This design was run with modified .lib files in place of the original ASAP7 PDK's. Gate delays, capacitances and power were changed (see the excerpt below), so these are not the results of the original ASAP7. The PDK's .lef, .gds and wire RC files are unchanged.

--- config.mk ---
export PLATFORM = asap7
export DESIGN_NAME = iwrite_controller_pp
export DESIGN_NICKNAME = d
export VERILOG_FILES = /design/src/rtl/iwrite_controller_pp.sv
export SDC_FILE = /design/constraint.sdc
export NUM_CORES = 1
export LEC_CHECK = 0
export BC_NLDM_LIB_FILES = /design/modified/asap7sc7p5t_AO_RVT_FF_nldm_211120.lib /design/modified/asap7sc7p5t_INVBUF_RVT_FF_nldm_220122.lib /design/modified/asap7sc7p5t_OA_RVT_FF_nldm_211120.lib /design/modified/asap7sc7p5t_SIMPLE_RVT_FF_nldm_211120.lib /design/modified/asap7sc7p5t_SEQ_RVT_FF_nldm_220123.lib
export BUFFER_PORTS_ARGS = -buffer_cell BUFx4_ASAP7_75t_R
export CAP_MARGIN = 15
export CORE_ASPECT_RATIO = 0.75
export CORE_MARGIN = 1
export CORE_UTILIZATION = 30
export CORNER = BC
export DETAILED_ROUTE_END_ITERATION = 8
export PLACE_DENSITY = 0.53
export SLEW_MARGIN = 10
export SYNTH_ARGS = -nofsm -noshare
export SYNTH_HDL_FRONTEND = slang
export SYNTH_SLANG_ARGS = --single-unit
--- constraint.sdc ---
# times in ps, capacitances in fF
create_clock -name clk -period 1390 [get_ports clk]
set_input_delay 208.5 -clock clk [delete_from_list [all_inputs] [get_ports clk]]
set_output_delay 208.5 -clock clk [all_outputs]
set_load 1 [all_outputs]
--- src/rtl/iwrite_controller_pp.sv ---
// Input-write controller: splits a layer frame into header, instructions
// and activations, striping activations over ping-pong IBRAM halves.
module iwrite_controller_pp #(
  parameter int STREAM_WIDTH = 128,
  parameter int NUM_BANKS    = 16,
  parameter int IBRAM_DEPTH  = 64,
  parameter int CNT_W        = 16,
  parameter int PARAM_WIDTH  = 32
) (
  input  logic                           clk,
  input  logic                           rst,
  input  logic [STREAM_WIDTH-1:0]        s_tdata,
  input  logic                           s_tvalid,
  output logic                           s_tready,
  output logic [$clog2(IBRAM_DEPTH)-1:0] bram_addr,
  output logic [STREAM_WIDTH-1:0]        bram_din,
  output logic [NUM_BANKS-1:0]           bram_en,
  output logic [NUM_BANKS-1:0]           bram_we,
  output logic [STREAM_WIDTH-1:0]        instr_data,
  output logic                           instr_valid,
  input  logic                           instr_ready,
  output logic [CNT_W-1:0]               instr_idx,
  output logic [PARAM_WIDTH-1:0]         param_data,
  output logic                           param_half,
  output logic                           param_valid,
  input  logic                           param_ready,
  input  logic [1:0]                     buf_release,
  output logic [1:0]                     buf_full,
  output logic                           err_overflow
);

  localparam int AW = $clog2(IBRAM_DEPTH);
  localparam int RW = AW - 1;
  localparam int BW = $clog2(NUM_BANKS);
  localparam logic [31:0] CAP = 32'(NUM_BANKS * IBRAM_DEPTH / 2);

  typedef enum logic [2:0] {
    S_IDLE, S_INSTR, S_ACT, S_DROP, S_PUB
  } state_t;

  state_t                 state_q, state_d;
  logic [CNT_W-1:0]       act_q, act_d;
  logic [CNT_W-1:0]       ins_q, ins_d;
  logic [CNT_W-1:0]       idx_q, idx_d;
  logic [CNT_W-1:0]       cnt_q, cnt_d;
  logic [PARAM_WIDTH-1:0] param_q, param_d;
  logic [BW-1:0]          bank_q, bank_d;
  logic [RW-1:0]          row_q, row_d;
  logic                   half_q, half_d;
  logic [1:0]             full_q, full_d;
  logic                   err_q, err_d;
  logic [NUM_BANKS-1:0]   en_q;
  logic [AW-1:0]          addr_q;
  logic [STREAM_WIDTH-1:0] din_q;
  logic                   rdy, wr_go, pub;

  wire [CNT_W-1:0] h_act = s_tdata[CNT_W-1:0];
  wire [CNT_W-1:0] h_ins = s_tdata[2*CNT_W-1:CNT_W];
  wire [PARAM_WIDTH-1:0] h_par =
    s_tdata[2*CNT_W+PARAM_WIDTH-1:2*CNT_W];

  // Where a frame goes once its instruction words are done.
  function automatic state_t route(input logic [CNT_W-1:0] a);
    if (a == '0) return S_PUB;
    else if (32'(a) > CAP) return S_DROP;
    else return S_ACT;
  endfunction

  always_comb begin
    state_d = state_q;
    act_d = act_q;
    ins_d = ins_q;
    idx_d = idx_q;
    cnt_d = cnt_q;
    param_d = param_q;
    bank_d = bank_q;
    row_d = row_q;
    half_d = half_q;
    err_d = err_q;
    rdy = 1'b0;
    wr_go = 1'b0;
    pub = 1'b0;
    instr_valid = 1'b0;
    param_valid = 1'b0;
    unique case (state_q)
      S_IDLE: begin
        rdy = !full_q[half_q];
        if (s_tvalid && rdy) begin
          act_d = h_act;
          ins_d = h_ins;
          param_d = h_par;
          idx_d = '0;
          cnt_d = '0;
          bank_d = '0;
          row_d = '0;
          state_d = (h_ins != '0) ? S_INSTR : route(h_act);
        end
      end
      S_INSTR: begin
        rdy = instr_ready;
        instr_valid = s_tvalid;
        if (s_tvalid && instr_ready) begin
          idx_d = idx_q + CNT_W'(1);
          if (idx_q == ins_q - CNT_W'(1))
            state_d = route(act_q);
        end
      end
      S_ACT: begin
        rdy = 1'b1;
        if (s_tvalid) begin
          wr_go = 1'b1;
          bank_d = bank_q + BW'(1);
          if (bank_q == BW'(NUM_BANKS - 1))
            row_d = row_q + RW'(1);
          cnt_d = cnt_q + CNT_W'(1);
          if (cnt_q == act_q - CNT_W'(1))
            state_d = S_PUB;
        end
      end
      S_DROP: begin
        rdy = 1'b1;
        if (s_tvalid) begin
          cnt_d = cnt_q + CNT_W'(1);
          if (cnt_q == act_q - CNT_W'(1))
            state_d = S_IDLE;
        end
      end
      S_PUB: begin
        param_valid = 1'b1;
        if (param_ready) begin
          pub = 1'b1;
          half_d = ~half_q;
          state_d = S_IDLE;
        end
      end
      default: state_d = S_IDLE;
    endcase
    if (state_d == S_DROP) err_d = 1'b1;
    // Release first, then publish: both land when they hit different halves.
    full_d = full_q & ~buf_release;
    if (pub) full_d[half_q] = 1'b1;
  end

  always_ff @(posedge clk or posedge rst) begin
    if (rst) begin
      state_q <= S_IDLE;
      act_q <= '0;
      ins_q <= '0;
      idx_q <= '0;
      cnt_q <= '0;
      param_q <= '0;
      bank_q <= '0;
      row_q <= '0;
      half_q <= 1'b0;
      full_q <= '0;
      err_q <= 1'b0;
      en_q <= '0;
      addr_q <= '0;
      din_q <= '0;
    end else begin
      state_q <= state_d;
      act_q <= act_d;
      ins_q <= ins_d;
      idx_q <= idx_d;
      cnt_q <= cnt_d;
      param_q <= param_d;
      bank_q <= bank_d;
      row_q <= row_d;
      half_q <= half_d;
      full_q <= full_d;
      err_q <= err_d;
      if (wr_go) begin
        en_q <= NUM_BANKS'(1) << bank_q;
        addr_q <= {half_q, row_q};
        din_q <= s_tdata;
      end else begin
        en_q <= '0;
      end
    end
  end

  assign s_tready = rdy && !rst;
  assign bram_en = en_q;
  assign bram_we = en_q;
  assign bram_addr = addr_q;
  assign bram_din = din_q;
  assign instr_data = s_tdata;
  assign instr_idx = idx_q;
  assign param_data = param_q;
  assign param_half = half_q;
  assign buf_full = full_q;
  assign err_overflow = err_q;

endmodule

--- asap7_excerpts/config.mk ---
# Some lines of asap7/config.mk
# A value set with ?= is a default, which the design's own settings replace.
export DONT_USE_CELLS          = *x1p*_ASAP7* *xp*_ASAP7*
export DONT_USE_CELLS          += SDF* ICG*
export PLACE_DENSITY ?= 0.60
export MIN_ROUTING_LAYER       ?= M2
export MIN_CLK_ROUTING_LAYER   ?= M4
export MAX_ROUTING_LAYER       ?= M7
--- asap7_excerpts/tech.lef ---
# Some lines of asap7/lef/asap7_tech_1x_201209.lef
LAYER M2
  TYPE ROUTING ;
  DIRECTION HORIZONTAL ;
  WIDTH 0.018 ;
  PITCH 0.045 0.036 ;
END M2
LAYER M3
  TYPE ROUTING ;
  DIRECTION VERTICAL ;
  PITCH 0.036 ;
  WIDTH 0.018 ;
END M3
LAYER M4
  TYPE ROUTING ;
  DIRECTION HORIZONTAL ;
  PITCH 0.048 ;
  WIDTH 0.024 ;
END M4
LAYER M5
  TYPE ROUTING ;
  DIRECTION VERTICAL ;
  PITCH 0.048 ;
  WIDTH 0.024 ;
END M5
LAYER M6
  TYPE ROUTING ;
  DIRECTION HORIZONTAL ;
  PITCH 0.064 ;
  WIDTH 0.032 ;
END M6
LAYER M7
  TYPE ROUTING ;
  DIRECTION VERTICAL ;
  PITCH 0.064 ;
  WIDTH 0.032 ;
  TYPE ROUTING ;
  DIRECTION VERTICAL ;
END M7
# Some lines of asap7/lef/asap7sc7p5t_28_R_1x_220121a.lef
SITE asap7sc7p5t
  CLASS CORE ;
  SIZE 0.054 BY 0.270 ;
END asap7sc7p5t
--- asap7_excerpts/setRC.tcl ---
# Some lines of asap7/setRC.tcl
# kohm/um and fF/um, for estimates until the routed wires are extracted.
set_layer_rc -layer M2 -resistance 4.62311E-02 -capacitance 1.84542E-01
set_layer_rc -layer M3 -resistance 3.63251E-02 -capacitance 1.53955E-01
set_layer_rc -layer M4 -resistance 2.03083E-02 -capacitance 1.89434E-01
set_layer_rc -layer M5 -resistance 1.93005E-02 -capacitance 1.71593E-01
set_layer_rc -layer M6 -resistance 1.18619E-02 -capacitance 1.76146E-01
set_layer_rc -layer M7 -resistance 1.25311E-02 -capacitance 1.47030E-01
set_wire_rc -signal -resistance 3.23151E-02 -capacitance 1.73323E-01
set_wire_rc -clock -resistance 5.13971E-02 -capacitance 1.44549E-01
--- asap7_excerpts/modified/cells.lib ---
/* Modified .lib (not the original ASAP7 values) */
/* An excerpt, not the whole library; the values are the modified ones that the flow read. Cells:
   for some kinds of gate, the type with the most instances after synthesis of run 1. It also covers
   part of the worst setup path after layout of run 1. Delay tables are given for some arcs of that
   path, cut to the rows and columns near its slews and loads. Where several tables fit an arc's
   edges, the slowest sets its delay; tables that set no delay on this path are left out. The other
   tables are samples, cut to their first index points. Units and nominal conditions, the same in
   each file, are given once. Other cells, attributes and tables are omitted. */
/* /design/modified/asap7sc7p5t_AO_RVT_FF_nldm_211120.lib (modified) */
library (asap7sc7p5t_AO_RVT_FF_nldm_211120) {
  delay_model : table_lookup;
  capacitive_load_unit (1,ff);
  leakage_power_unit : "1pW";
  time_unit : "1ps";
  voltage_unit : "1V";
  nom_voltage : 0.77;
  lu_table_template (delay_template_7x7_x1) {
    variable_1 : input_net_transition;
    variable_2 : total_output_net_capacitance;
  }
  cell (AO21x1_ASAP7_75t_R) {
    area : 0.08748;
    leakage_power () {
      value : 227.182;
    }
    pin (Y) {
      direction : output;
      function : "(A1 * A2) + (B)";
      timing () {
        related_pin : "A1";
        timing_sense : positive_unate;
        timing_type : combinational;
        cell_rise (delay_template_7x7_x1) {
          index_1 ("5, 10, 20");
          index_2 ("0.72, 1.44");
          values ( \
            "16.9816, 20.1143", \
            "18.1907, 21.3286", \
            "20.1927, 23.388" \
          );
        }
      }
    }
    pin (A1) {
      direction : input;
      capacitance : 0.576607;
      rise_capacitance : 0.576607;
      fall_capacitance : 0.568785;
    }
    pin (A2) {
      direction : input;
      capacitance : 0.589781;
      rise_capacitance : 0.589781;
      fall_capacitance : 0.589621;
    }
    pin (B) {
      direction : input;
      capacitance : 0.590051;
      rise_capacitance : 0.582941;
      fall_capacitance : 0.590051;
    }
  }
}
/* /design/modified/asap7sc7p5t_INVBUF_RVT_FF_nldm_220122.lib (modified) */
library (asap7sc7p5t_INVBUF_RVT_FF_nldm_211120) {
  lu_table_template (delay_template_7x7_x1) {
    variable_1 : input_net_transition;
    variable_2 : total_output_net_capacitance;
  }
  power_lut_template (power_template_7x7_x1) {
    variable_1 : input_transition_time;
    variable_2 : total_output_net_capacitance;
  }
  cell (BUFx2_ASAP7_75t_R) {
    area : 0.0729;
    leakage_power () {
      value : 123.51;
    }
    pin (Y) {
      direction : output;
      function : "A";
      internal_power () {
        related_pin : "A";
        rise_power (power_template_7x7_x1) {
          index_1 ("5, 10, 20");
          index_2 ("1.44, 2.88");
          values ( \
            "0.135184, 0.141353", \
            "0.131138, 0.13651", \
            "0.127702, 0.131455" \
          );
        }
      }
    }
    pin (A) {
      direction : input;
      capacitance : 0.750155;
      rise_capacitance : 0.750155;
      fall_capacitance : 0.749718;
    }
  }
  cell (BUFx3_ASAP7_75t_R) {
    area : 0.08748;
    pin (Y) {
      direction : output;
      function : "A";
      timing () {
        related_pin : "A";
        timing_sense : positive_unate;
        timing_type : combinational;
        cell_fall (delay_template_7x7_x1) {
          index_1 ("160, 320");
          index_2 ("23.04, 46.08, 92.16");
          values ( \
            "75.4062, 99.0978, 146.452", \
            "94.4507, 118.181, 165.557" \
          );
        }
      }
    }
    pin (A) {
      direction : input;
      capacitance : 0.901567;
      rise_capacitance : 0.901376;
      fall_capacitance : 0.901567;
    }
  }
  cell (INVx1_ASAP7_75t_R) {
    area : 0.04374;
    leakage_power () {
      value : 81.2143;
    }
    pin (Y) {
      direction : output;
      function : "!A";
      timing () {
        related_pin : "A";
        timing_sense : negative_unate;
        timing_type : combinational;
        cell_rise (delay_template_7x7_x1) {
          index_1 ("20, 40, 80");
          index_2 ("0.72, 1.44, 2.88, 5.76");
          values ( \
            "10.163, 13.5189, 18.8069, 27.7031", \
            "13.5516, 18.0019, 25.0856, 35.8121", \
            "18.2144, 24.3245, 33.7674, 48.2079" \
          );
        }
      }
    }
    pin (A) {
      direction : input;
      capacitance : 0.820459;
      rise_capacitance : 0.820414;
      fall_capacitance : 0.820459;
    }
  }
}
/* /design/modified/asap7sc7p5t_OA_RVT_FF_nldm_211120.lib (modified) */
library (asap7sc7p5t_OA_RVT_FF_nldm_211120) {
  lu_table_template (delay_template_7x7_x1) {
    variable_1 : input_net_transition;
    variable_2 : total_output_net_capacitance;
  }
  power_lut_template (power_template_7x7_x1) {
    variable_1 : input_transition_time;
    variable_2 : total_output_net_capacitance;
  }
  cell (OA21x2_ASAP7_75t_R) {
    area : 0.10206;
    leakage_power () {
      value : 171.67;
    }
    pin (Y) {
      direction : output;
      function : "(A1 * B) + (A2 * B)";
      timing () {
        related_pin : "B";
        timing_sense : positive_unate;
        timing_type : combinational;
        when : "(A1 * !A2)";
        cell_rise (delay_template_7x7_x1) {
          index_1 ("40, 80");
          index_2 ("1.44, 2.88");
          values ( \
            "29.0954, 32.5956", \
            "34.4596, 38.0303" \
          );
        }
      }
      internal_power () {
        related_pin : "B";
        when : "(!A1 * A2)";
        rise_power (power_template_7x7_x1) {
          index_1 ("5, 10");
          index_2 ("1.44, 2.88");
          values ( \
            "0.218889, 0.229019", \
            "0.212941, 0.222399" \
          );
        }
      }
    }
    pin (A1) {
      direction : input;
      capacitance : 0.568888;
      rise_capacitance : 0.56131;
      fall_capacitance : 0.568888;
    }
    pin (A2) {
      direction : input;
      capacitance : 0.596611;
      rise_capacitance : 0.596611;
      fall_capacitance : 0.596547;
    }
    pin (B) {
      direction : input;
      capacitance : 0.585415;
      rise_capacitance : 0.585415;
      fall_capacitance : 0.578912;
    }
  }
}
/* /design/modified/asap7sc7p5t_SIMPLE_RVT_FF_nldm_211120.lib (modified) */
library (asap7sc7p5t_SIMPLE_RVT_FF_nldm_250407) {
  lu_table_template (delay_template_7x7) {
    variable_1 : input_net_transition;
    variable_2 : total_output_net_capacitance;
  }
  cell (AND3x1_ASAP7_75t_R) {
    area : 0.08748;
    cell_leakage_power : 185.709;
    leakage_power () {
      value : 185.709;
    }
    pin (Y) {
      direction : output;
      function : "(A * B * C)";
      timing () {
        related_pin : "A";
        timing_sense : positive_unate;
        timing_type : combinational;
        cell_rise (delay_template_7x7) {
          index_1 ("5, 10, 20");
          index_2 ("0.72, 1.44, 2.88");
          values ( \
            "21.6464, 25.1645, 31.1719", \
            "23.3721, 26.8707, 32.8687", \
            "26.7929, 30.3098, 36.3267" \
          );
        }
      }
    }
    pin (A) {
      direction : input;
      capacitance : 0.908118;
      rise_capacitance : 0.906867;
      fall_capacitance : 0.908118;
    }
    pin (B) {
      direction : input;
      capacitance : 0.851301;
      rise_capacitance : 0.851301;
      fall_capacitance : 0.835774;
    }
    pin (C) {
      direction : input;
      capacitance : 0.89713;
      rise_capacitance : 0.89713;
      fall_capacitance : 0.880534;
    }
  }
  cell (MAJx2_ASAP7_75t_R) {
    area : 0.13122;
    cell_leakage_power : 191.955;
    leakage_power () {
      value : 191.955;
    }
    pin (Y) {
      direction : output;
      function : "(A * B) + (A * C) + (B * C)";
      timing () {
        related_pin : "A";
        timing_sense : positive_unate;
        timing_type : combinational;
        cell_rise (delay_template_7x7) {
          index_1 ("5, 10, 20");
          index_2 ("1.44, 2.88, 5.76");
          values ( \
            "21.2672, 24.5575, 30.1862", \
            "23.1155, 26.4008, 32.0158", \
            "26.7719, 30.0473, 35.6493" \
          );
        }
      }
    }
    pin (A) {
      direction : input;
      capacitance : 0.81851;
      rise_capacitance : 0.81851;
      fall_capacitance : 0.818131;
    }
    pin (B) {
      direction : input;
      capacitance : 1.55087;
      rise_capacitance : 1.53717;
      fall_capacitance : 1.55087;
    }
    pin (C) {
      direction : input;
      capacitance : 1.33555;
      rise_capacitance : 1.33239;
      fall_capacitance : 1.33555;
    }
  }
  cell (NAND2x1_ASAP7_75t_R) {
    area : 0.08748;
    cell_leakage_power : 104.423;
    leakage_power () {
      value : 104.423;
    }
    pin (Y) {
      direction : output;
      function : "(!A) + (!B)";
      timing () {
        related_pin : "B";
        timing_sense : negative_unate;
        timing_type : combinational;
        cell_rise (delay_template_7x7) {
          index_1 ("80, 160, 320");
          index_2 ("0.72, 1.44, 2.88");
          values ( \
            "25.1844, 31.8355, 42.3442", \
            "35.6767, 44.2338, 58.2288", \
            "52.6493, 63.9747, 82.1492" \
          );
        }
      }
    }
    pin (A) {
      direction : input;
      capacitance : 1.38109;
      rise_capacitance : 1.38109;
      fall_capacitance : 1.338;
    }
    pin (B) {
      direction : input;
      capacitance : 1.3831;
      rise_capacitance : 1.38104;
      fall_capacitance : 1.3831;
    }
  }
  cell (NOR2x1_ASAP7_75t_R) {
    area : 0.08748;
    cell_leakage_power : 111.012;
    leakage_power () {
      value : 111.012;
    }
    pin (Y) {
      direction : output;
      function : "(!A * !B)";
    }
    pin (A) {
      direction : input;
      capacitance : 1.32912;
      rise_capacitance : 1.28436;
      fall_capacitance : 1.32912;
    }
    pin (B) {
      direction : input;
      capacitance : 1.34711;
      rise_capacitance : 1.34711;
      fall_capacitance : 1.34472;
    }
  }
  cell (NOR2x2_ASAP7_75t_R) {
    area : 0.1458;
    pin (Y) {
      direction : output;
      function : "(!A * !B)";
      timing () {
        related_pin : "B";
        timing_sense : negative_unate;
        timing_type : combinational;
        cell_fall (delay_template_7x7) {
          index_1 ("160, 320");
          index_2 ("23.04, 46.08");
          values ( \
            "95.8656, 142.749", \
            "125.931, 187.69" \
          );
        }
      }
    }
    pin (A) {
      direction : input;
      capacitance : 2.57214;
      rise_capacitance : 2.48731;
      fall_capacitance : 2.57214;
    }
    pin (B) {
      direction : input;
      capacitance : 2.71643;
      rise_capacitance : 2.71643;
      fall_capacitance : 2.71128;
    }
  }
  cell (OR3x1_ASAP7_75t_R) {
    area : 0.08748;
    cell_leakage_power : 95.3768;
    leakage_power () {
      value : 95.3768;
    }
    pin (Y) {
      direction : output;
      function : "(A) + (B) + (C)";
    }
    pin (A) {
      direction : input;
      capacitance : 0.614473;
      rise_capacitance : 0.614473;
      fall_capacitance : 0.613319;
    }
    pin (B) {
      direction : input;
      capacitance : 0.576396;
      rise_capacitance : 0.565372;
      fall_capacitance : 0.576396;
    }
    pin (C) {
      direction : input;
      capacitance : 0.607492;
      rise_capacitance : 0.595173;
      fall_capacitance : 0.607492;
    }
  }
  cell (OR3x2_ASAP7_75t_R) {
    area : 0.10206;
    pin (Y) {
      direction : output;
      function : "(A) + (B) + (C)";
      timing () {
        related_pin : "C";
        timing_sense : positive_unate;
        timing_type : combinational;
        cell_rise (delay_template_7x7) {
          index_1 ("20, 40, 80");
          index_2 ("23.04, 46.08, 92.16");
          values ( \
            "43.3994, 72.0191, 129.177", \
            "47.0195, 75.6372, 132.792", \
            "51.5782, 80.2353, 137.381" \
          );
        }
      }
    }
    pin (A) {
      direction : input;
      capacitance : 0.615297;
      rise_capacitance : 0.615297;
      fall_capacitance : 0.614324;
    }
    pin (B) {
      direction : input;
      capacitance : 0.576346;
      rise_capacitance : 0.565214;
      fall_capacitance : 0.576346;
    }
    pin (C) {
      direction : input;
      capacitance : 0.604804;
      rise_capacitance : 0.592546;
      fall_capacitance : 0.604804;
    }
  }
  cell (TIEHIx1_ASAP7_75t_R) {
    area : 0.04374;
    cell_leakage_power : 1.27132;
    leakage_power () {
      value : 1.27132;
    }
    pin (H) {
      direction : output;
      function : "1";
    }
  }
  cell (XNOR2x2_ASAP7_75t_R) {
    area : 0.16038;
    cell_leakage_power : 282.488;
    leakage_power () {
      value : 282.488;
    }
    pin (Y) {
      direction : output;
      function : "(A * B) + (!A * !B)";
      timing () {
        related_pin : "A";
        timing_sense : non_unate;
        timing_type : combinational;
        cell_rise (delay_template_7x7) {
          index_1 ("5, 10, 20");
          index_2 ("1.44, 2.88");
          values ( \
            "23.2235, 25.763", \
            "24.5176, 27.0631", \
            "26.7824, 29.3247" \
          );
        }
      }
    }
    pin (A) {
      direction : input;
      capacitance : 1.41773;
      rise_capacitance : 1.40934;
      fall_capacitance : 1.41773;
    }
    pin (B) {
      direction : input;
      capacitance : 1.32879;
      rise_capacitance : 1.32879;
      fall_capacitance : 1.20286;
    }
  }
}
/* /design/modified/asap7sc7p5t_SEQ_RVT_FF_nldm_220123.lib (modified) */
library (asap7sc7p5t_SEQ_RVT_FF_nldm_220123) {
  lu_table_template (delay_template_7x7) {
    variable_1 : input_net_transition;
    variable_2 : total_output_net_capacitance;
  }
  power_lut_template (passive_power_template_7x1) {
    variable_1 : input_transition_time;
  }
  cell (DFFASRHQNx1_ASAP7_75t_R) {
    area : 0.37908;
    leakage_power () {
      value : 510.998;
    }
    pin (QN) {
      direction : output;
      function : "IQN";
      timing () {
        related_pin : "CLK";
        timing_sense : non_unate;
        timing_type : rising_edge;
        cell_rise (delay_template_7x7) {
          index_1 ("5, 10, 20");
          index_2 ("0.72, 1.44");
          values ( \
            "41.7466, 45.7377", \
            "43.4587, 47.4611", \
            "46.5185, 50.5214" \
          );
        }
      }
    }
    pin (CLK) {
      direction : input;
      capacitance : 0.558499;
      rise_capacitance : 0.558499;
      fall_capacitance : 0.558283;
      internal_power () {
        when : "(!D * !RESETN * !SETN * !QN)";
        rise_power (passive_power_template_7x1) {
          index_1 ("5, 10, 20");
          values ( \
            "0.324465, 0.31977, 0.315223" \
          );
        }
      }
    }
    pin (D) {
      direction : input;
      capacitance : 0.692006;
      rise_capacitance : 0.692006;
      fall_capacitance : 0.688767;
    }
    pin (RESETN) {
      direction : input;
      capacitance : 0.891229;
      rise_capacitance : 0.891229;
      fall_capacitance : 0.888336;
    }
    pin (SETN) {
      direction : input;
      capacitance : 1.29255;
      rise_capacitance : 1.28994;
      fall_capacitance : 1.29255;
    }
    ff (IQN,IQNN) {
      clear : "!SETN";
      clocked_on : "CLK";
      next_state : "!D";
      preset : "!RESETN";
    }
  }
}
(results with the modified .lib)
# The excerpt's cells in the synthesized netlist of run 1
# cell_type count area_um2
set synth_cell_usage {}
lappend synth_cell_usage {DFFASRHQNx1 262 99.319}
lappend synth_cell_usage {INVx1 236 10.323}
lappend synth_cell_usage {BUFx2 210 15.309}
lappend synth_cell_usage {OA21x2 208 21.228}
lappend synth_cell_usage {OR3x1 129 11.285}
lappend synth_cell_usage {NAND2x1 78 6.823}
lappend synth_cell_usage {AND3x1 50 4.374}
lappend synth_cell_usage {XNOR2x2 40 6.415}
lappend synth_cell_usage {AO21x1 21 1.837}
lappend synth_cell_usage {NOR2x1 12 1.050}
lappend synth_cell_usage {BUFx3 2 0.175}
lappend synth_cell_usage {MAJx2 1 0.131}
lappend synth_cell_usage {TIEHIx1 1 0.044}
lappend synth_cell_usage {{types not in the excerpt (25)} 185 20.281}
lappend synth_cell_usage {{all cells} 1435 198.594}

# Slew, load and delay along the final worst setup path of run 1
# Extracted parasitics: loads include the wires, and delays are computed at the effective capacitance, not at the whole load.
dict set report layout_path_start {
  path_kind {input to register}
  port_arrival_ps 208.5
}
# cell_type pins edge_in_out input_wire_delay_ps in_slew_ps fanout load_fF cell_delay_ps out_arrival_ps
set layout_path_arcs {}
lappend layout_path_arcs {BUFx4 A->Y fall->fall 0.2 0.7 8 11.27 30.8 239.5}
lappend layout_path_arcs {INVx1 A->Y fall->rise 2.6 29.4 3 2.18 18.7 260.9}
lappend layout_path_arcs {OR3x2 C->Y rise->rise 0.1 23.8 57 49.75 57.8 318.8}
lappend layout_path_arcs {NOR2x2 B->Y rise->fall 21.3 171.2 45 38.19 124.3 464.4}
lappend layout_path_arcs {BUFx3 A->Y fall->fall 4.9 198.1 80 68.29 96.3 565.6}
lappend layout_path_arcs {NAND2x1 B->Y fall->rise 52.1 234.2 1 0.66 42.7 660.4}
lappend layout_path_arcs {OA21x2 B->Y rise->rise 0.1 46.7 1 0.84 28.5 689.0}
dict set report layout_path_end {
  t_arrival_ps 689.1
  required_ps 1462.4
  setup_slack_ps 773.4
}

(results with the modified .lib)
==> flow_summary.json, run 1 <==
{
  "dieWidth_um": 31.7,
  "relSlewSlack": 0.110,
  "wl_per_cell_um": 2.42,
  "grt_start_max_net_pins": 104,
  "fp.dieArea_sq_um": 770,
  "ctsResizeCount": 0,
  "synthArstFlopShare": 1.00,
  "reg2reg_depth": 5,
  "postCtsHoldBufs": 0,
  "syn-cell-area_sq_um": 199,
  "grt_use_total": 0.0803,
  "finalWeightedCongestion": 0.556,
  "worstHoldPathCells": 2,
  "max-vdd-ir-drop_uv": 947,
  "grt_pass1_wl_mm": 7.87,
  "drv_slew": 0,
  "r2r_slack_ps": 853,
  "yosysWarningCount": 1,
  "hold_viol": 0,
  "hold_end": "err_overflow$_DFFE_PP0P_",
  "cp-start-kind": "primary input",
  "drt_iter0_drc": 267,
  "drive_above_1_share": 0.437,
  "num-fill-cells": 3241,
  "synth_flop_cell": "DFFASRHQNx1",
  "clock_path_buffers": 3,
  "antenna_cells": 0,
  "worstPathRequired_ps": 1462,
  "clkSlewWorstSetupHoldPaths_ps": 23,
  "num_vias": 14700,
  "synth_cell_types": 38,
  "holdWs_ps": 61.6,
  "maxCapViolations": 0,
  "core_area_sq_um": 656,
  "setup_violations": 0,
  "clock-sinks": 262,
  "rsz0062_at_grt": "no",
  "design_area_sq_um": 256,
  "fin_crit_ps": 617,
  "p_leak_uw": 0.271,
  "layout_common_cells": "BUFx4, DFFASRHQNx1, TIEHIx1",
  "timing.final.crit_share": 0.444,
  "die_h_um": 24.3,
  "dpl.hpwl_mm": 3.93,
  "cts_setup_buffers": 0,
  "worst_pin_slew_ps": 285,
  "r2r-start": "state_q[0]$_DFF_PP0_",
  "crit_fanout": 80,
  "synth_seq_cells": 262,
  "cts_tree": "built",
  "hp-start": "err_overflow$_DFFE_PP0P_",
  "critical_path_class": "primary input to flop",
  "routed_via_density": 6.67,
  "powerDensity_nw_per_um2": 2410,
  "r2r_end": "bram_addr[2]$_DFFE_PP0P_",
  "area_growth_pct": 29.1,
  "cts_root_buffer": "BUFx8",
  "dr.pass1.iters": 4,
  "finalClockSkew_ps": 9.21,
  "start_util": 0.303,
  "setup.worst_path.end_class": "flop",
  "postSynthAreaPerCell_sq_um": 0.138,
  "outcome": "finished, final reports clean",
  "max_freq_mhz": 1620,
  "layout_commonest_cell": "BUFx4",
  "place_area_sq_um": 251,
  "h-tree-depth": 1,
  "io_pins": 484,
  "setup_ws_ps": 773,
  "ys_seq_area_frac": 0.500,
  "insertion_delay_ps": 93,
  "ant_nets": 0,
  "totalNegativeSetupSlack_ps": 0,
  "critPathArrivalTime_ps": 689,
  "cts_buffers": 14,
  "grt_pass1_vias": 13400,
  "routed_wl_mm": 5.34,
  "grt-ovfl-total": 0,
  "portBuffers": 483,
  "fin_nets": 2127,
  "rows": 82,
  "drc": 0,
  "synthCells": 1435,
  "hold_class": "flop to flop",
  "pre_cts_ws_ps": 680
}
through the flow:
stage	total power, uW	utilization	cells
after floorplan	401	-	1696
after global placement	451	0.382	2182
after detailed placement	451	0.382	2182
after CTS	626	0.391	2204
after global routing	643	0.391	2204
final	619	0.391	2204
worst max-delay path by stage:
stage	startpoint	slack (ps)	end
final	s_tvalid	773	bram_addr[2]$_DFFE_PP0P_
after global routing	s_tvalid	752	bram_addr[4]$_DFFE_PP0P_
after CTS	s_tvalid	775	bram_en[14]$_DFF_PP0_
after detailed placement	s_tvalid	680	bram_en[12]$_DFF_PP0_
after global placement	s_tvalid	681	bram_en[8]$_DFF_PP0_
after floorplan	rst	137	s_tready
critical path: stages:
cell     delay [ps]
BUFx4            31
INVx1            19
OR3x2            58
NOR2x2          124
BUFx3            96
NAND2x1          43
OA21x2           29
cell families (layout without fill, tap and decap cells):
logic type                 after synthesis  in the layout  synth area share
xor gates and xnor gates                53             53            0.0428
AOI/OAI and AO/OA                      261            261             0.136
other                                    1            262          0.000220
DFF                                    262            262             0.500
adders and majority gates                1              1          0.000661
and+or+nand+nor                        407            407             0.189
buffers and inverters                  450            752             0.131
power breakdown:
part,switching (uW),internal (uW),total (uW)
Combinational,83.5,81.8,165
Clock,114,62.1,176
Sequential,26.8,251,278
per-layer routing:
metal,routed length [um],up-vias,global-route usage,share of wire
M6,0,0,0,0
M1,-,5301,-,-
M3,2370,864,0.148,0.44
M4,566,321,0.0330,0.11
M2,2160,8216,0.195,0.40
M7,0,-,0,0
M5,250,2,0.0192,0.047
sequential cells by signal, summed over array words and instances (netlist names), 2 cells and up:
signal,count
act_q,16
bank_q,4
bram_addr,6
bram_din,128
bram_en,16
buf_full,2
cnt_q,16
ins_q,16
instr_idx,16
param_data,32
row_q,5
state_q,3
Yosys cell counts, types with 2 or more instances:
cell type    instances  area [sq um]
BUFx3                2         0.175
AND2x2              28          2.45
OA21x2             208          21.2
OR3x1              129          11.3
OA211x2              5         0.583
NOR3x1               2         0.321
XNOR2x2             40          6.42
NOR2x1              12          1.05
NAND2x1             78          6.82
AND4x1              12          1.22
AND5x1               7         0.816
INVx1              236          10.3
AND3x1              50          4.37
OR5x1                9          1.05
AO32x1               4         0.467
AOI21x1              4         0.467
BUFx2              210          15.3
NAND3x1              5         0.802
OAI21x1             13          1.52
OR4x1               17          1.74
AO21x1              21          1.84
DFFASRHQNx1        262          99.3
AND4x2               7         0.816
XOR2x2              13          2.08
OR2x2               48          4.20
final cells by class:
| type | instances | area, sq um | area share |
|---|---|---|---|
| Clock buffer | 19 | 5.04 | 0.0197 |
| Clock inverter | 3 | 0.496 | 0.00193 |
| Inverter | 237 | 10.4 | 0.0406 |
| Multi-Input combinational cell | 722 | 73.4 | 0.286 |
| Sequential cell | 262 | 99.3 | 0.387 |
| Tap cell | 206 | 6.01 | 0.0234 |
| Tie cell | 262 | 11.5 | 0.0447 |
| Timing Repair Buffer | 493 | 50.3 | 0.196 |
No activity file was read; power rests on OpenSTA's default activity.
==> inputs of run 2 (changes only) <==
ABC_AREA = 1   (was unset)
clock period = 640 ps   (was 1390 ps; I/O delays follow)
(results with the modified .lib)
==> run 2 against run 1 <==
  * Cell count grew 4.1%
  * Worst setup slack lost 670 ps
  * Area after synthesis grew 1.5%
  * Clock power grew 120%
  * Power grew 110%
  * Die area grew 1.4%
  * First-iteration DRC count grew 22%
  * Combinational power grew 110%
  * Hold slack lost 49 ps
  * Critical endpoint is now bram_din[30]$_DFFE_PP0P_
  * Largest power group unchanged
==> flow_summary.json, run 2 <==
{
  "outcome": "finished, final reports clean",
  "worstPathRequired_ps": 716,
  "postCtsHoldBufs": 0,
  "cpMaxStageDelayCell": "DFFASRHQNx1",
  "timing.final.crit_share": 0.832,
  "crit_path_cell_trace": "INVx2, NOR2x2, NAND2x2, INVx4, NAND2x2, BUFx3, BUFx6f, BUFx24, AO21x1",
  "yosysWarningCount": 1,
  "synth_fa_ha_area_frac": 0,
  "setup_violations": 0,
  "stdcell_count": 2294,
  "r2r-start": "state_q[2]$_DFF_PP0_",
  "rsz0062_at_grt": "no",
  "cp-start-kind": "flop",
  "yosys.area_share.simple": 0.187,
  "r2r_end": "bram_din[30]$_DFFE_PP0P_",
  "multiInputGateArea_sq_um": 73.5,
  "ctsResizeCount": 0,
  "hold_class": "primary input to flop",
  "synth_compound_area_frac": 0.144,
  "cts_root_buffer": "BUFx8",
  "total_power_uw": 1330,
  "num-fill-cells": 3291,
  "drive_above_1_share": 0.312,
  "setup.worst_path.end_class": "flop",
  "grt-ovfl-total": 0,
  "routed_wl_mm": 5.62,
  "fin_nets": 2215,
  "synth_xor_area_frac": 0.0328,
  "h-tree-depth": 1,
  "placed_cells": 2264,
  "cts_setup_buffers": 0,
  "relSlewSlack": 0.0785,
  "r2r_slack_ps": 108,
  "postSynthAreaPerCell_sq_um": 0.133,
  "max_freq_mhz": 1880,
  "dieWidth_um": 31.9,
  "dpl.hpwl_mm": 4.20,
  "cts_tree": "built",
  "reg2reg_depth": 9,
  "grt_pass1_wl_mm": 8.25,
  "finalClockSkew_ps": 11.4,
  "antenna_cells": 0,
  "drv_slew": 0,
  "critical_path_class": "flop to flop",
  "synth_flop_cell": "DFFASRHQNx1",
  "core_area_sq_um": 661,
  "io_pins": 484,
  "crit_fanout": 71,
  "max-vdd-ir-drop_uv": 2040,
  "hp-start": "buf_release[0]",
  "insertion_delay_ps": 96,
  "totalNegativeSetupSlack_ps": 0,
  "ys_seq_area_frac": 0.493,
  "routed_via_density": 6.72,
  "drc": 0,
  "drt_iter0_drc": 325,
  "synth_top_area_share": 0.493,
  "synth_cell_types": 40,
  "synthArstFlopShare": 1.00,
  "synthCells": 1521,
  "cts_buffers": 14,
  "layout_common_cells": "BUFx4, INVx1, DFFASRHQNx1, TIEHIx1, AO21x1",
  "synthTopCellsByCount": "INVx1, DFFASRHQNx1, AO21x1",
  "fin_crit_ps": 532,
  "maxCapViolations": 0,
  "hold_viol": 0,
  "powerDensity_nw_per_um2": 5080,
  "worst_path_largest_cell_delay_ps": 61,
  "yosysMostFrequentCell": "INVx1",
  "wl_per_cell_um": 2.45,
  "critPathArrivalTime_ps": 609,
  "hold_end": "buf_full[0]$_DFF_PP0_",
  "synth_comb_area_leader": "simple AND/OR/NAND/NOR gates",
  "num_vias": 15400,
  "clock-sinks": 262,
  "clkSlewWorstSetupHoldPaths_ps": 25,
  "portBuffers": 483,
  "layout_commonest_cell": "BUFx4",
  "die_h_um": 24.4,
  "worst_pin_slew_ps": 295,
  "register_area_sq_um": 99.3,
  "grt_pass1_vias": 13900,
  "grt_start_max_net_pins": 123,
  "dr.pass1.iters": 4,
  "rows": 82,
  "synth_seq_cells": 262,
  "start_util": 0.305,
  "finalWeightedCongestion": 0.553,
  "worstHoldPathCells": 2,
  "clock_path_buffers": 3,
  "largest_reg_flops": 128,
  "crit_top_cell": "NAND2x2",
  "area_growth_pct": 30.0,
  "p_leak_uw": 0.304,
  "synth_top_area_cell": "DFFASRHQNx1",
  "synth_top_cells_by_area": "DFFASRHQNx1, AO21x1, BUFx2, AND3x1, INVx1",
  "syn-cell-area_sq_um": 202,
  "grt_use_total": 0.0833,
  "fp.dieArea_sq_um": 781,
  "ant_nets": 0
}
## run 2: cell count changes after synthesis, sizes merged, moves of 20 or more
cell	before	now
XOR2	13	33
AND3	51	150
NAND2	78	38
NOR2	12	104
OA21	208	25
AO21	22	223
INV	237	287
OR2	48	22
OR3	129	21
XNOR2	40	8
## run 2: worst max-delay path: cells and delay by family (launching register included)
kind	cells	cell delay [ps]
flip-flops	1	61
buffers and inverters	5	204
AO/OA/AOI/OAI	1	36
AND/OR/NAND/NOR	3	97
## run 2: metal layers
layer	track usage	wire [um]
M3	0.146	2330
M4	0.0399	675
M7	0	0
M5	0.0190	292
M6	0	0
M2	0.207	2320
## run 2: cells by family after synthesis
| group | after synthesis |
|---|---|
| buffers and inverters | 502 |
| XOR/XNOR | 41 |
| AO/OA/AOI/OAI | 305 |
| flip-flops | 262 |
| AND/OR/NAND/NOR | 410 |
| other | 1 |
## run 2: final cells by class
class / count / area share
clock inverter: 3 / 0.00200
tie: 262 / 0.0437
inverter: 287 / 0.0488
clock buffer: 21 / 0.0205
multi-input combinational: 756 / 0.281
tap: 206 / 0.0229
sequential: 262 / 0.379
timing repair buffer: 497 / 0.202
## run 2: metrics by stage
| step | cell area, sq um | setup WS [ps] | hold slack [ps] | utilization |
|---|---|---|---|---|
| after CTS | 259 | 195 | 11.2 | 0.392 |
| final | 262 | 108 | 12.4 | 0.396 |
| after global routing | 262 | 106 | 5.71 | 0.396 |
| after detailed placement | 253 | 195 | 46.0 | 0.383 |
| after global placement | 253 | 199 | 46.3 | 0.383 |
| after floorplan | 213 | 7.16 | 43.2 | - |
## run 2: power by group
group / leakage [uW] / switching (uW) / internal, uW / total (uW)
Clock: 0.00814 / 249 / 143 / 392
Sequential: 0.0829 / 51.7 / 540 / 592
Combinational: 0.213 / 183 / 163 / 346
Total: 0.304 / 484 / 845 / 1330
## run 2: worst max-delay path by stage
stage                              start                       end  slack (ps)  depth (start not counted)
floorplan                            rst                  s_tready           7                          3
global placement    state_q[2]$_DFF_PP0_  bram_din[26]$_DFFE_PP0P_         199                          8
detailed placement  state_q[2]$_DFF_PP0_  bram_din[29]$_DFFE_PP0P_         195                          8
CTS                 state_q[2]$_DFF_PP0_  bram_din[30]$_DFFE_PP0P_         195                          8
global route        state_q[2]$_DFF_PP0_  bram_din[30]$_DFFE_PP0P_         106                          9
finish              state_q[2]$_DFF_PP0_  bram_din[30]$_DFFE_PP0P_         108                          9
==> inputs of run 3 (changes only) <==
clock period = 505 ps   (was 640 ps; I/O delays follow)
(results with the modified .lib)
==> run 3 against run 2 <==
  * First-iteration DRC count decreased by 10%
  * Hold slack got worse by 7.1 ps
  * Largest cell class unchanged
  * Combinational power increased by 25%
  * Cell area decreased by 0.39%
  * Register-to-register slack got worse by 61 ps
  * Utilization decreased by 0.15 points
  * Wire length increased by 0.57%
  * Maximum frequency increased by 16%
  * Clock power increased by 23%
  * Cell count increased by 0.17%
  * Largest power group unchanged
  * Critical path depth unchanged
  * Critical endpoint is now param_data[22]$_DFFE_PP0P_
  * Power increased by 25%
==> flow_summary.json, run 3 (synthesis results as in run 2) <==
{
  "grt_use_total": 0.0841,
  "cts_tree": "built",
  "m4_length_um": 627,
  "rows": 82,
  "routedLengthm2_mm": 2.32,
  "clock_path_buffers": 3,
  "critical_path_class": "flop to flop",
  "setup.worst_path.end_class": "flop",
  "routed_wl_mm": 5.65,
  "largest_reg_flops": 128,
  "max-vdd-ir-drop_uv": 2630,
  "dpl.hpwl_mm": 4.28,
  "hold_viol": 0,
  "antenna_cells": 0,
  "drive_above_1_share": 0.313,
  "relSlewSlack": 0.329,
  "grt_pass1_vias": 14100,
  "drc": 0,
  "outcome": "finished, final reports clean",
  "route.m3.wl_mm": 2.40,
  "total_power_uw": 1670,
  "wl_per_cell_um": 2.46,
  "reg2reg_depth": 9,
  "worstHoldPathCells": 2,
  "finalWeightedCongestion": 0.569,
  "clock-sinks": 262,
  "setup_ws_ps": 46.6,
  "finalClockSkew_ps": 9.06,
  "io_pins": 484,
  "num_vias": 15400,
  "rsz0062_at_grt": "no",
  "p_leak_uw": 0.303,
  "grt_pass1_wl_mm": 8.36,
  "r2r-start": "param_half$_DFFE_PP0P_",
  "critPathArrivalTime_ps": 533,
  "grt-ovfl-total": 0,
  "register_area_sq_um": 99.3,
  "insertion_delay_ps": 94,
  "setup_violations": 0,
  "layout_common_cells": "BUFx4, INVx1, DFFASRHQNx1, TIEHIx1, AO21x1",
  "worst_pin_slew_ps": 215,
  "start_util": 0.305,
  "powerDensity_nw_per_um2": 6380,
  "totalNegativeSetupSlack_ps": 0,
  "final_util": 0.395,
  "crit_fanout": 61,
  "timing.final.crit_share": 0.908,
  "maxCapViolations": 0,
  "clkSlewWorstSetupHoldPaths_ps": 26,
  "fin_crit_ps": 458,
  "hold_class": "primary input to flop",
  "r2r_slack_ps": 47,
  "drt_iter0_drc": 291,
  "cts_root_buffer": "BUFx8",
  "num-fill-cells": 3370,
  "worstPathRequired_ps": 580,
  "routed_via_density": 6.69,
  "multiInputGateArea_sq_um": 73.5,
  "portBuffers": 483,
  "layout_commonest_cell": "BUFx4",
  "grt_start_max_net_pins": 113,
  "area_growth_pct": 29.5,
  "max_freq_mhz": 2180,
  "r2r_end": "param_data[22]$_DFFE_PP0P_",
  "dieWidth_um": 31.9,
  "h-tree-depth": 1,
  "cp-start-kind": "flop",
  "fin_nets": 2221,
  "holdWs_ps": 5.27,
  "dr.pass1.iters": 4,
  "fp.dieArea_sq_um": 781,
  "die_h_um": 24.4,
  "hp-start": "s_tdata[44]",
  "cts_buffers": 14,
  "core_area_sq_um": 661,
  "hold_end": "param_data[12]$_DFFE_PP0P_",
  "drv_slew": 0,
  "pre_cts_ws_ps": 88.9,
  "ant_nets": 0
}
run 3: cell types whose count changed in the layout (fill, tap and decap cells not counted), moves of 2 or more:
cell / delta
BUFx24: -3
BUFx2: +2
BUFx3: +5
INVx5: -2
run 3: timing repair:
item | 4_1_cts | 5_1_grt
hold endpoints to repair | 25 | 0
hold buffers | 3 | 0
gates resized for setup | 0 | 0
setup buffers | 0 | 0
run 3: worst max-delay path, cell delays in order, from the launching register on:
cell	delay (ps)
DFFASRHQNx1	73
NOR2x1	16
AO21x1	24
NOR2x1	24
AND2x6	50
BUFx6f	35
BUFx24	38
BUFx24	60
NOR2x1	22
AO21x1	21
run 3: stage by stage:
stage / instances / instance area [sq um]
3_3_place_gp: 2270 / 254
3_5_place_dp: 2270 / 254
2_1_floorplan: 1782 / 213
6_report: 2298 / 261
5_1_grt: 2298 / 261
4_1_cts: 2295 / 260
run 3: how the worst max path moves through the flow:
stage	start	endpoint	slack, ps	cells after the start
4_1_cts	param_half$_DFFE_PP0P_	param_data[16]$_DFFE_PP0P_	84	7
5_1_grt	param_half$_DFFE_PP0P_	param_data[21]$_DFFE_PP0P_	33	9
3_3_place_gp	s_tvalid	param_data[23]$_DFFE_PP0P_	130	5
3_5_place_dp	param_half$_DFFE_PP0P_	param_data[16]$_DFFE_PP0P_	89	7
2_1_floorplan	rst	s_tready	47	3
6_report	param_half$_DFFE_PP0P_	param_data[22]$_DFFE_PP0P_	47	9
run 3: layout make-up:
type | count | area share
Multi-Input combinational cell | 756 | 0.282
Sequential cell | 262 | 0.381
Timing Repair Buffer | 503 | 0.201
Clock buffer | 20 | 0.0198
Tie cell | 262 | 0.0439
Inverter | 287 | 0.0491
Tap cell | 206 | 0.0230
Clock inverter | 2 | 0.000782
run 3: power by group:
part / internal, uW / switching, uW
Sequential: 685 / 65.9
Combinational: 202 / 231
Clock: 172 / 308
Total: 1060 / 605
run 3: layer usage:
| metal | track usage | vias up |
|---|---|---|
| M1 | - | 5559 |
| M2 | 0.205 | 8517 |
| M3 | 0.150 | 1012 |
| M4 | 0.0397 | 278 |
| M5 | 0.0201 | 2 |
| M6 | 0 | 0 |
| M7 | 0 | - |
